**config.mk**
```make
export PLATFORM = asap7
export DESIGN_NAME = hamming_secded_pipe
export DESIGN_NICKNAME = d
export VERILOG_FILES = /design/src/rtl/hamming_secded_pipe.sv
export SDC_FILE = /design/constraint.sdc
export NUM_CORES = 1
export LEC_CHECK = 0
export ABC_AREA = 0
export BUFFER_PORTS_ARGS = -buffer_cell BUFx4_ASAP7_75t_R
export CAP_MARGIN = 20
export CORE_ASPECT_RATIO = 2
export CORE_MARGIN = 2
export CORE_UTILIZATION = 40
export CORNER = BC
export DETAILED_ROUTE_END_ITERATION = 16
export GPL_TIMING_DRIVEN = 0
export SYNTH_ARGS = -nofsm -noshare
export SYNTH_HDL_FRONTEND = slang
export SYNTH_SLANG_ARGS = --single-unit
```
**constraint.sdc**
```tcl
# times in ps, capacitances in fF
create_clock -name clk -period 383 [get_ports clk]
set_input_delay 38.3 -clock clk [delete_from_list [all_inputs] [get_ports clk]]
set_output_delay 38.3 -clock clk [all_outputs]
set_load 2 [all_outputs]
```
**src/rtl/hamming_secded_pipe.sv**
```systemverilog
// Pipelined extended-Hamming (SEC-DED) decoder with a valid/ready handshake.
// Ports:
//   clk, rst_n            clock and synchronous active-low reset
//   in_valid/in_ready     input handshake for code_in (CODE_W bits)
//   out_valid/out_ready   output handshake for data_out, syndrome and status
//   status                00 clean, 01 corrected, 10 uncorrectable, 11 overall bit only
//   clr_cnt               synchronous clear of both error counters
//   corr_cnt/uncorr_cnt   saturating counts of corrected / uncorrectable outputs
module hamming_secded_pipe #(
  parameter int unsigned DATA_W = 8,
  parameter int unsigned PAR_W  = 4,
  parameter int unsigned CNT_W  = 16
) (
  input  logic                    clk,
  input  logic                    rst_n,
  input  logic                    in_valid,
  output logic                    in_ready,
  input  logic [DATA_W+PAR_W:0]   code_in,
  output logic                    out_valid,
  input  logic                    out_ready,
  output logic [DATA_W-1:0]       data_out,
  output logic [PAR_W-1:0]        syndrome,
  output logic [1:0]              status,
  input  logic                    clr_cnt,
  output logic [CNT_W-1:0]        corr_cnt,
  output logic [CNT_W-1:0]        uncorr_cnt
);

  localparam int unsigned HAM_W  = DATA_W + PAR_W;
  localparam int unsigned CODE_W = HAM_W + 1;

  localparam logic [1:0] ST_CLEAN  = 2'b00;
  localparam logic [1:0] ST_CORR   = 2'b01;
  localparam logic [1:0] ST_UNCORR = 2'b10;
  localparam logic [1:0] ST_OVALL  = 2'b11;

  // Parameter sanity checks at elaboration
  if ((1 << PAR_W) < CODE_W) begin : g_bad_par_w
    $error("hamming_secded_pipe: PAR_W too small for DATA_W");
  end
  if (DATA_W < 4) begin : g_bad_data_w
    $error("hamming_secded_pipe: DATA_W must be at least 4");
  end

  // 1-based Hamming position of data bit j (non-power-of-two positions, ascending)
  function automatic int unsigned data_pos(input int unsigned j);
    int unsigned cnt;
    int unsigned pos;
    cnt = 0;
    pos = 0;
    for (int unsigned p = 1; p <= HAM_W; p++) begin
      if ((p & (p - 1)) != 0) begin
        if (cnt == j) pos = p;
        cnt++;
      end
    end
    return pos;
  endfunction

  // ---------------- stage 0: syndrome, overall parity, raw data ----------------
  logic [PAR_W-1:0]  syn_c;
  logic              par_c;
  logic [DATA_W-1:0] raw_c;

  // Syndrome bit k covers every position whose index has bit k set
  for (genvar k = 0; k < PAR_W; k++) begin : g_syn
    logic [HAM_W-1:0] terms;
    for (genvar i = 0; i < HAM_W; i++) begin : g_term
      if ((((i + 1) >> k) & 1) != 0) begin : g_on
        assign terms[i] = code_in[i];
      end else begin : g_off
        assign terms[i] = 1'b0;
      end
    end
    assign syn_c[k] = ^terms;
  end

  assign par_c = ^code_in;

  for (genvar j = 0; j < DATA_W; j++) begin : g_raw
    assign raw_c[j] = code_in[data_pos(j) - 1];
  end

  // ---------------- stage 1 registers ----------------
  // Only the data field of the codeword is kept; check bits are fully
  // summarised by the syndrome and parity.
  logic              v1;
  logic [DATA_W-1:0] data1;
  logic [PAR_W-1:0]  syn1;
  logic              par1;

  // ---------------- stage 1 -> 2: classification and correction ----------------
  logic [1:0]        st_c;
  logic [DATA_W-1:0] fixed_c;

  always_comb begin
    st_c = ST_CLEAN;
    if (syn1 == '0) begin
      st_c = par1 ? ST_OVALL : ST_CLEAN;
    end else if (!par1) begin
      st_c = ST_UNCORR;
    end else if (syn1 <= PAR_W'(HAM_W)) begin
      st_c = ST_CORR;
    end else begin
      st_c = ST_UNCORR;
    end
  end

  // Flip a data bit only when the syndrome points at that bit's position
  for (genvar j = 0; j < DATA_W; j++) begin : g_fix
    assign fixed_c[j] = data1[j] ^ ((st_c == ST_CORR) && (syn1 == PAR_W'(data_pos(j))));
  end

  // ---------------- pipeline control ----------------
  logic adv;
  logic out_fire;

  assign adv      = !out_valid || out_ready;
  assign in_ready = adv;
  assign out_fire = out_valid && out_ready;

  // Both stages advance together; a stall freezes everything
  always_ff @(posedge clk) begin
    if (!rst_n) begin
      v1        <= 1'b0;
      data1     <= '0;
      syn1      <= '0;
      par1      <= 1'b0;
      out_valid <= 1'b0;
      data_out  <= '0;
      syndrome  <= '0;
      status    <= ST_CLEAN;
    end else if (adv) begin
      v1        <= in_valid;
      data1     <= raw_c;
      syn1      <= syn_c;
      par1      <= par_c;
      out_valid <= v1;
      // Output fields only load with a real word so they stay 0 after reset
      if (v1) begin
        data_out <= fixed_c;
        syndrome <= syn1;
        status   <= st_c;
      end
    end
  end

  // Saturating event counters; clear wins over a same-cycle increment
  always_ff @(posedge clk) begin
    if (!rst_n) begin
      corr_cnt   <= '0;
      uncorr_cnt <= '0;
    end else if (clr_cnt) begin
      corr_cnt   <= '0;
      uncorr_cnt <= '0;
    end else if (out_fire) begin
      if ((status == ST_CORR) && (corr_cnt != '1)) begin
        corr_cnt <= corr_cnt + CNT_W'(1);
      end
      if ((status == ST_UNCORR) && (uncorr_cnt != '1)) begin
        uncorr_cnt <= uncorr_cnt + CNT_W'(1);
      end
    end
  end

endmodule

```
Word level (Yosys, flattened, before mapping)
Index checks and enable logic that the tools add are counted.
Widths: inputs -> output; s select.
- register bits: 61
- input port bits: 18
- output and inout bits: 48
- word-level logic and storage cells: 62
- $add $sub $neg: 2
- $lt $le $gt $ge: 1
- equality and inequality tests: 13
- muxes and demuxes: 4
- bitwise logic cells: 9
- reductions and logical operators: 23
- operators by type and width (kind ; count):
    $reduce_xor 12->1 ; 4
    $add 16x1->16 const B ; 2
    $ne 16x16->1 const B ; 2
    $eq 4x4->1 const B ; 4
    $reduce_xor 13->1 ; 1
    $eq 4x3->1 const B ; 3
    $logic_and 1x1->1 ; 11
    $mux 2 ; 4
    $xor 1x1->1 ; 8
    $reduce_and 2->1 ; 3
    $eq 2x1->1 const B ; 2
    $eq 4x2->1 const B ; 1
    $le 4x4->1 const B ; 1
    $logic_not 4->1 ; 1
    $eq 2x2->1 const B ; 1
    $reduce_or 2->1 ; 1
    $logic_not 1->1 ; 1
    $logic_or 1x1->1 ; 1
    $not 1->1 ; 1

Longest topological paths before layout
Gate-level depths: netlist (run 1).
- word-level depth: 7
- gate-level depth with buffers: 6
- gate-level depth less buffers: 5

Least setup slack after synthesis (run 1)
OpenSTA, ideal clock, no wires.
- path kind: register to register
- start point: register uncorr_cnt[1]
- end point: register uncorr_cnt[0]
- library setup time: 15.0 ps
- arrival time: 185.4 ps
- data required time: 368.0 ps
- path slack: 182.6 ps
- cell stages (with the launch flop): 6
- buffers on the path: 0
- period minus slack after synthesis: 200.4 ps
- path through: DFFHQNx1 > OR4x2 > OR3x1 > OAI21x1 > XNOR2x2 > AND2x2
- word-level cells in the longest chain between the ends: 3
- RTL lines (element ; line ; RTL):
    start: declaration ; 26 ; output logic [CNT_W-1:0] uncorr_cnt
    start signal: assignment ; 161 ; uncorr_cnt <= uncorr_cnt + CNT_W'(1);
    $ne 16x16->1 ; 160 ; if ((status == ST_UNCORR) && (uncorr_cnt != '1)) begin
    $logic_and 1x1->1 ; 160 ;
    $reduce_and 2->1 (no source line) ; n/a ;
No other way between the ends.
A chain may end at the register's enable or synchronous reset.

Final worst setup path (run 1)
- start point: register out_valid
- end point: output in_ready
- word-level cells in the longest chain between the ends: 2
- RTL lines (element ; line ; RTL):
    start: declaration ; 19 ; output logic out_valid,
    start signal: assignment ; 138 ; out_valid <= v1;
    $logic_not 1->1 ; 118 ; assign adv = !out_valid || out_ready;
    $logic_or 1x1->1 ; 118 ;
    end: declaration ; 17 ; output logic in_ready,
No other way between the ends.

==> run metrics, run 1 <==
run status finished, final reports clean; post-detail-place hpwl around 900 um; Power per Cell Area around 10000 nW/um^2; final net count 462; share of synthesized area occupied by flip-flops and latches 0.375; Tcrit/Tclk final 0.613; count of port buffers added during placement 65; Wirelength per Cell 1.90 um; final-layout fill cell count 629; WP data arrival approximately 200 ps; Non-Filler Instances between 500 and 600; CTS buffer count 9; post-synthesis net count between 300 and 400; most instantiated cells after synthesis DFFHQNx1 (61), INVx1 (60), OA211x2 (38); setup slack on the worst flop-to-flop path 169 ps; die outline area around 230 sq um; number of distinct library cell variants in the gate-level netlist after synthesis 29; insertion delay to the later sink of the worst-skew pair 46 ps; Critical Path Slowest Stage Cell DFFHQNx1; startpoint type of the worst setup path flip-flop; cell area after placement 57.3 sq um; combined global-route utilization of all metal layers 0.0585; cell at the root of the clock tree BUFx4; slew margin rel. 0.813; cell family contributing the most delay on the critical path buffers and inverters; FF-to-FF Start uncorr_cnt[1]; number of DRC markers in iteration 0 91; placed cells 545; number of DRC violations after detailed routing 0; setup tns final 0 ps; cell type with the highest aggregate area in the netlist DFFHQNx1; post-route clock skew 2.61 ps; number of buffers inserted to repair setup after CTS 0; Post-Synthesis Cells around 370; Die Y-Extent 19.4 um; CP Launch Point out_valid; clk slew on worst S/H paths 16 ps; fraction of registers with async set/reset 0; pre-CTS WS roughly 170 ps; wire length of the first global-routing pass 1700 um; Tmin final 235 ps; Avg Vias per Cell 6.02; switching power summed over all nets 151 uW; warnings from Yosys 1; TritonCTS clock tree done; pin count of the biggest net entering global routing 11; Hold Path Class input port to flip-flop; vias in the first global route 3300; ANT nets after route 0; number of detailed-route iterations in the first pass 3; worst endpoint required time 345 ps; fraction of power spent switching nets 0.247; Placeable Area roughly 120 sq um; Die X-Extent 11.7 um; most frequently used cell type in the post-synthesis netlist DFFHQNx1; slew at the pin closest to its max-slew limit between 50 and 60 ps; M3 wirelength from detailed routing 626 um; combinational power share 0.192; Cell Chain, Critical Path NOR2x1, INVx1, BUFx2, BUFx4; longest individual stage delay on the worst path 47 ps; number of pins exceeding their max-slew limit in the final report 0; least setup slack across all paths after layout 148 ps; final count of negative-setup-slack endpoints 0; power share of the clock group 0.378; Setup CP Type flip-flop to primary output; number of hold violations in the final report 0; gr ovfl total 0; total of cells resized after clock tree synthesis 0; CTS hold repair buffers 0; length of routed wiring on M2 346 um; Main synth FF type DFFHQNx1; Row Count 56; final instance area 59.5 sq um; maximum fanout encountered on the critical timing path 10; count of state elements after synthesis 61; VDD IR max 3.41 mV; startpoint of the worst hold path code_in[9]; I/O pin count 66; total wire length 1070 um; unrepaired setup endpoints after global routing no; kind of end point of the critical path primary output; proportion of netlist area held by the largest area contributor 0.375; routed length on M4 63 um; # diodes 0; total buffers and inverters traversed by the critical path 3; Via Count 3372; number of maximum-capacitance violations 0; Internal Power 460 uW; area added between synthesis and finish 25.4%; Synth area leaders DFFHQNx1 (37%), XNOR2x2 (11%), OA211x2 (9.3%); highest achievable clock rate 4260 MHz; leakage power total 0.0396 uW; routability cong. 0.532; effective utilization at floorplan 0.412; post-synthesis instance area 47.4 sq um; buffer depth of the longest clock path 2; fraction of layout instances using a drive strength above 1 0.489; average cell area after synthesis approximately 0.13 sq um; H-tree levels 3; register share of total power 0.430; clock sink count between 60 and 70
[through the flow]
stage,total power [uW],hold slack (ps),util
2_1_floorplan,361,37.2,-
3_3_place_gp,389,38.7,0.498
3_5_place_dp,389,39.3,0.498
4_1_cts,614,17.6,0.517
5_1_grt,627,16.2,0.517
6_report,610,18.5,0.517
[layer usage]
metal	GRT usage	share of wire	up-vias
M2	0.100	0.32	1805
M3	0.142	0.59	143
M1	-	-	1390
M5	0.0175	0.026	0
M6	0	0	0
M7	0	0	-
M4	0.0189	0.059	34
[power groups by stage]
stage / logic, uW / registers [uW] / clock network (uW)
4_1_cts: 118 / 263 / 233
3_3_place_gp: 118 / 271 / 0
6_report: 117 / 263 / 230
2_1_floorplan: 91.4 / 270 / 0
5_1_grt: 123 / 263 / 241
3_5_place_dp: 118 / 271 / 0
[sequential cells by signal (all words and copies together) (netlist names)]
register    count
par1            1
status          2
data1           8
out_valid       1
syn1            4
uncorr_cnt     16
data_out        8
v1              1
syndrome        4
corr_cnt       16
[cell usage in the layout, fill, tap and decap left out]
cell type / n
AOI211x1: 2
OA21x2: 8
BUFx4: 74
OR2x2: 10
NAND2x1: 15
XOR2x2: 7
BUFx4f: 2
BUFx12: 2
OAI21x1: 7
OR3x1: 9
XNOR2x2: 32
NAND2x2: 1
AND5x1: 6
NOR3x1: 5
BUFx6f: 1
AND3x1: 10
OR5x1: 5
NOR2x1: 12
AND4x1: 6
INVx1: 60
BUFx3: 2
BUFx24: 1
INVx3: 1
AND4x2: 1
OR4x2: 2
AND2x2: 19
BUFx2: 16
DFFHQNx1: 61
AO21x1: 20
OR4x1: 9
OR2x4: 1
OA211x2: 38
AOI21x1: 2
AND3x2: 1
[area by class of cell]
cell class                      instances  area, sq um  area share
Multi-Input combinational cell        228         25.5       0.430
Timing Repair Buffer                   65         6.63       0.112
Clock buffer                           14         2.06      0.0346
Sequential cell                        61         17.8       0.299
Clock inverter                          1       0.0729     0.00123
Buffer                                 19         1.49      0.0250
Inverter                               60         2.62      0.0441
Tap cell                              112         3.27      0.0549
[kinds of logic (layout without fill, tap and decap cells)]
family	count (synthesis)	count (layout)	synth area share
DFF	61	61	0.375
and+or+nand+nor	112	112	0.230
xor gates and xnor gates	39	39	0.132
buffers and inverters	79	159	0.0867
AOI/OAI and AO/OA	77	77	0.177
[final timing paths]
path	cells after the start	to
setup reg to reg	5	uncorr_cnt[0]
hold reg to reg	1	uncorr_cnt[15]
setup / recovery	4	in_ready
hold / removal	2	data1[5]
Power figures use the tool's default switching activity.
==> run 2, diff against run 1 <==
--- a/config.mk
+++ b/config.mk
@@ -5,7 +5,7 @@
 export SDC_FILE = /design/constraint.sdc
 export NUM_CORES = 1
 export LEC_CHECK = 0
-export ABC_AREA = 0
+export ABC_AREA = 1
 export BUFFER_PORTS_ARGS = -buffer_cell BUFx4_ASAP7_75t_R
 export CAP_MARGIN = 20
 export CORE_ASPECT_RATIO = 2
==> constraint.sdc (replaced) <==
# times in ps, capacitances in fF
create_clock -name clk -period 190 [get_ports clk]
set_input_delay 19 -clock clk [delete_from_list [all_inputs] [get_ports clk]]
set_output_delay 19 -clock clk [all_outputs]
set_load 2 [all_outputs]
==> run 2 against run 1 <==
  * First-iteration DRC count down 14%
  * Setup slack worse by 140 ps
  * Area after synthesis up 13%
  * Global-route usage down 0.54 points
  * Final cell count up 17%
  * Via count up 9.0%
  * Sequential share of layout area down 3.6 points
  * Critical path depth up 4
  * Critical path type is now flip-flop to flip-flop
  * Synthesized cell count up 17%
  * Largest cell class unchanged
  * Clock power up 69%
  * Sequential power up 100%
  * Total power up 91%
==> run metrics, run 2 <==
placed cells slightly above 600; number of hold violations in the final report 0; Hold WS around 5 ps; insertion delay to the later sink of the worst-skew pair around 47 ps; Hold Path Class input port to flip-flop; length of routed wiring on M2 464 um; TritonCTS clock tree done; fraction of layout instances using a drive strength above 1 0.430; registers with the most flip-flops corr_cnt x16, uncorr_cnt x16; routed length on M4 99 um; number of DRC markers in iteration 0 78; most instantiated cells after synthesis INVx1 (66), DFFHQNx1 (61), NAND2x1 (44); Power per Cell Area about 17000 nW/um^2; H-tree levels 3; fraction of registers with async set/reset 0; Die Y-Extent 20.4 um; total wire length roughly 1100 um; WP data arrival 222 ps; proportion of netlist area held by the largest area contributor 0.332; worst endpoint required time 228 ps; final count of negative-setup-slack endpoints 0; I/O pin count 66; post-route clock skew 3.50 ps; wire length of the first global-routing pass around 1700 um; # diodes 0; highest achievable clock rate 5450 MHz; Non-Filler Instances 655; ANT nets after route 0; maximum fanout encountered on the critical timing path 10; Avg Vias per Cell 5.61; number of maximum-capacitance violations 0; warnings from Yosys 1; Main synth FF type DFFHQNx1; number of detailed-route iterations in the first pass 4; leakage power total 0.0439 uW; slew margin rel. 0.833; CTS buffer count 9; Die X-Extent 12.2 um; post-synthesis net count approximately 450; Tcrit/Tclk final 0.965; highest-count cells in the layout ignoring fill and taps BUFx4 (74), INVx1 (65), DFFHQNx1 (57); Post-Synthesis Cells 430; pre-CTS WS -11.1 ps; area added between synthesis and finish 26.7%; unrepaired setup endpoints after global routing yes; number of distinct library cell variants in the gate-level netlist after synthesis 29; number of pins exceeding their max-slew limit in the final report 0; gr ovfl total 0; number of DRC violations after detailed routing 0; Setup CP Type flip-flop to flip-flop; setup tns final 0 ps; Via Count 3677; Placeable Area 131 sq um; effective utilization at floorplan 0.409; startpoint type of the worst setup path flip-flop; routability cong. 0.542; post-detail-place hpwl 830 um; Tmin final 183 ps; vias in the first global route 3521; kind of end point of the critical path flip-flop; final net count 548; die outline area between 200 and 250 sq um; total power after layout about 1200 uW; most common cell after layout, fill and taps aside BUFx4; least setup slack across all paths after layout approximately 6.6 ps; clock sink count 61; cell at the root of the clock tree BUFx4; count of port buffers added during placement 65; Row Count 60; pin count of the biggest net entering global routing 11; buffer depth of the longest clock path 2; VDD IR max 4.47 mV; most frequently used cell type in the post-synthesis netlist INVx1; M3 wirelength from detailed routing roughly 470 um; slew at the pin closest to its max-slew limit 53.3 ps; run status finished, final reports clean; Wirelength per Cell between 1.5 and 2 um; count of state elements after synthesis 61; share of synthesized area occupied by flip-flops and latches 0.332; clk slew on worst S/H paths 17 ps; combined global-route utilization of all metal layers 0.0531; average cell area after synthesis around 0.12 sq um; post-synthesis instance area 53.6 sq um; cell type with the highest aggregate area in the netlist DFFHQNx1; Synth area leaders DFFHQNx1 (33%), XOR2x2 (8.7%), AOI21x1 (7.4%)
-- run 2: worst max-delay path, stage by stage (launching register included) --
cell	delay (ps)
DFFHQNx1	52
NOR2x1	18
NAND2x1	17
NOR2x1	16
INVx1	11
OAI21x1	11
BUFx6f	20
AO21x2	22
NOR2x2	6
-- run 2: cell type report --
type / instances / area, sq um
clock buffers: 14 / 1.62
well taps: 120 / 3.50
inverters: 70 / 3.18
clock inverters: 2 / 0.146
fillers: 791 / 63.3
flip-flops and latches: 61 / 17.8
plain buffers: 11 / 0.962
multi-input cells: 288 / 32.0
repair buffers: 89 / 8.75
-- run 2: report_power, final --
part	switching, uW	total (uW)	internal [uW]
clock	184	388	204
sequential	23.4	539	515
combinational	109	240	131
total	317	1170	850
-- run 2: final timing paths --
kind / slack [ps] / cells after the start / to / start
worst max-delay path: 7 / 8 / corr_cnt[0] / corr_cnt[10]
worst min-delay path: 5 / 3 / data1[0] / code_in[2]
worst max register to register: 7 / 8 / corr_cnt[0] / corr_cnt[10]
worst min register to register: 37 / 1 / corr_cnt[15] / corr_cnt[15]
-- run 2: metrics by stage --
stage,utilization,area (sq um)
detailed placement,0.486,63.8
CTS,0.509,66.8
floorplan,-,53.7
finish,0.518,68.0
global route,0.518,68.0
global placement,0.486,63.8
-- run 2: cell families after synthesis --
| group | synth area share |
|---|---|
| simple gates | 0.271 |
| xor+xnor | 0.0987 |
| compound gates | 0.222 |
| flops | 0.332 |
| buf+inv | 0.0769 |
-- run 2: layer usage --
metal,global-route usage,vias up,part of all wire
M1,-,1580,-
M2,0.123,1917,0.43
M3,0.0953,143,0.44
M4,0.0244,37,0.093
M5,0.0184,0,0.036
M6,0,0,0
M7,0,-,0
-- run 2: what timing repair did --
action,4_1_cts,5_1_grt
endpoints found under the setup margin,19,6
endpoints found under the hold margin,8,0
setup buffers,6,11
pin swaps,3,2
hold buffers,7,0
gates resized for setup,4,4
==> run 3, diff against run 2 <==
--- a/config.mk
+++ b/config.mk
@@ -8,12 +8,15 @@
 export ABC_AREA = 1
 export BUFFER_PORTS_ARGS = -buffer_cell BUFx4_ASAP7_75t_R
 export CAP_MARGIN = 20
+export CELL_PAD_IN_SITES_DETAIL_PLACEMENT = 1
+export CELL_PAD_IN_SITES_GLOBAL_PLACEMENT = 1
 export CORE_ASPECT_RATIO = 2
 export CORE_MARGIN = 2
 export CORE_UTILIZATION = 40
 export CORNER = BC
 export DETAILED_ROUTE_END_ITERATION = 16
 export GPL_TIMING_DRIVEN = 0
+export PLACE_DENSITY_LB_ADDON = 0.1
 export SYNTH_ARGS = -nofsm -noshare
 export SYNTH_HDL_FRONTEND = slang
 export SYNTH_SLANG_ARGS = --single-unit
==> constraint.sdc (replaced) <==
# times in ps, capacitances in fF
create_clock -name clk -period 170 [get_ports clk]
set_input_delay 17 -clock clk [delete_from_list [all_inputs] [get_ports clk]]
set_output_delay 17 -clock clk [all_outputs]
set_load 2 [all_outputs]
==> run 3 against run 2 <==
  * Clock power grew 33%
  * First-iteration DRC count shrank 38%
  * Setup slack lost 6.5 ps
  * Global-route usage grew 0.40 points
==> run metrics, run 3 (synthesis gave the netlist of run 2 again) <==
wire length of the first global-routing pass approximately 1800 um; post-route clock skew 3.15 ps; CP Launch Point out_valid; number of hold violations in the final report 0; startpoint type of the worst setup path flip-flop; longest individual stage delay on the worst path 49 ps; pin count of the biggest net entering global routing 11; CTS buffer count 9; number of pins exceeding their max-slew limit in the final report 0; total buffers and inverters traversed by the critical path 1; Avg Vias per Cell 5.69; H-tree levels 3; final count of negative-setup-slack endpoints 0; VDD IR max 6.14 mV; slew margin rel. 0.828; highest achievable clock rate 5890 MHz; number of detailed-route iterations in the first pass 2; highest-count cells in the layout ignoring fill and taps BUFx4 (73), INVx1 (62), DFFHQNx1 (55); Power per Cell Area 19500 nW/um^2; gr ovfl total 0; Die Y-Extent 20.4 um; Non-Filler Instances 682; buffer depth of the longest clock path 2; Critical Path Slowest Stage Cell DFFHQNx2; number of DRC violations after detailed routing 0; number of DRC markers in iteration 0 48; worst endpoint required time approximately 210 ps; clock sink count 61; clk slew on worst S/H paths 16 ps; number of maximum-capacitance violations 0; placed cells 615; Cell Chain, Critical Path NOR2x1, AND3x2, NAND2x2, INVx5, NAND2x2, AND3x2; most common cell after layout, fill and taps aside BUFx4; routability cong. 0.540; Row Count 60; post-detail-place hpwl about 860 um; slew at the pin closest to its max-slew limit 54.9 ps; count of port buffers added during placement 65; Placeable Area 131 sq um; I/O pin count 66; cell family contributing the most delay on the critical path simple AND/OR/NAND/NOR gates; Hold Path Class input port to flip-flop; WP data arrival 208 ps; cell at the root of the clock tree BUFx4; setup tns final 0 ps; unrepaired setup endpoints after global routing yes; final net count 575; maximum fanout encountered on the critical timing path 8; vias in the first global route 3765; effective utilization at floorplan 0.409; run status finished, final reports clean; FF-to-FF Start out_valid; pre-CTS WS -31.2 ps; area added between synthesis and finish 33.1%; fraction of layout instances using a drive strength above 1 0.480; fin util 0.544; Tcrit/Tclk final 0.999; die outline area 248 sq um; TritonCTS clock tree done; kind of end point of the critical path flip-flop; insertion delay to the later sink of the worst-skew pair 47 ps; Wirelength per Cell 1.70 um; # diodes 0; ANT nets after route 0; startpoint of the worst hold path code_in[10]; Via Count 3882; least setup slack across all paths after layout 0.102 ps; registers with the most flip-flops corr_cnt x16, uncorr_cnt x16; leakage power total approximately 0.049 uW; combined global-route utilization of all metal layers 0.0571; total wire length 1160 um; Die X-Extent 12.2 um; Setup CP Type flip-flop to flip-flop; Tmin final 170 ps
[run 3: repair_timing]
item                       4_1_cts  5_1_grt
gates resized for setup         10       11
hold buffers                     7        0
gates cloned                     1        0
hold endpoints to repair         8        0
setup buffers                   25       18
setup endpoints to repair       41       32
pin swaps                       12        9
[run 3: final timing paths]
path	to	slack, ps	cells past startpoint
max	uncorr_cnt[7]	0.1	6
min reg2reg	corr_cnt[15]	37	1
max reg2reg	uncorr_cnt[7]	0.1	6
min	data1[6]	3	3
[run 3: area by class of cell]
| cell class | instances | area (sq um) |
|---|---|---|
| inverter | 70 | 3.24 |
| sequential | 61 | 17.9 |
| tap | 120 | 3.50 |
| clock buffer | 15 | 2.04 |
| timing repair buffer | 116 | 11.2 |
| fill | 970 | 59.9 |
| multi-input combinational | 288 | 32.5 |
| buffer | 11 | 0.977 |
| clock inverter | 1 | 0.0729 |
[run 3: power breakdown]
group          switching, uW  internal, uW
logic                    124           149
clock network            208           308
registers               26.4           576
[run 3: worst min-delay path, cell delays in order]
cell    delay [ps]
BUFx4           17
OA21x2          17
OA21x2          11
[run 3: metrics by stage]
stage | power, uW | hold WS, ps | cell area (sq um)
after global routing | 1430 | 0.570 | 71.4
after global placement | 886 | 36.6 | 64.0
final | 1390 | 2.74 | 71.4
after detailed placement | 886 | 37.0 | 64.0
after floorplan | 826 | 23.8 | 53.9
after CTS | 1400 | 1.41 | 69.3
[run 3: metal layers]
metal	GRT usage	wire, um	vias to the layer above
M2	0.128	512	2096
M5	0.0184	35	0
M7	0	0	-
M6	0	0	0
M1	-	-	1632
M3	0.109	532	112
M4	0.0235	78	42
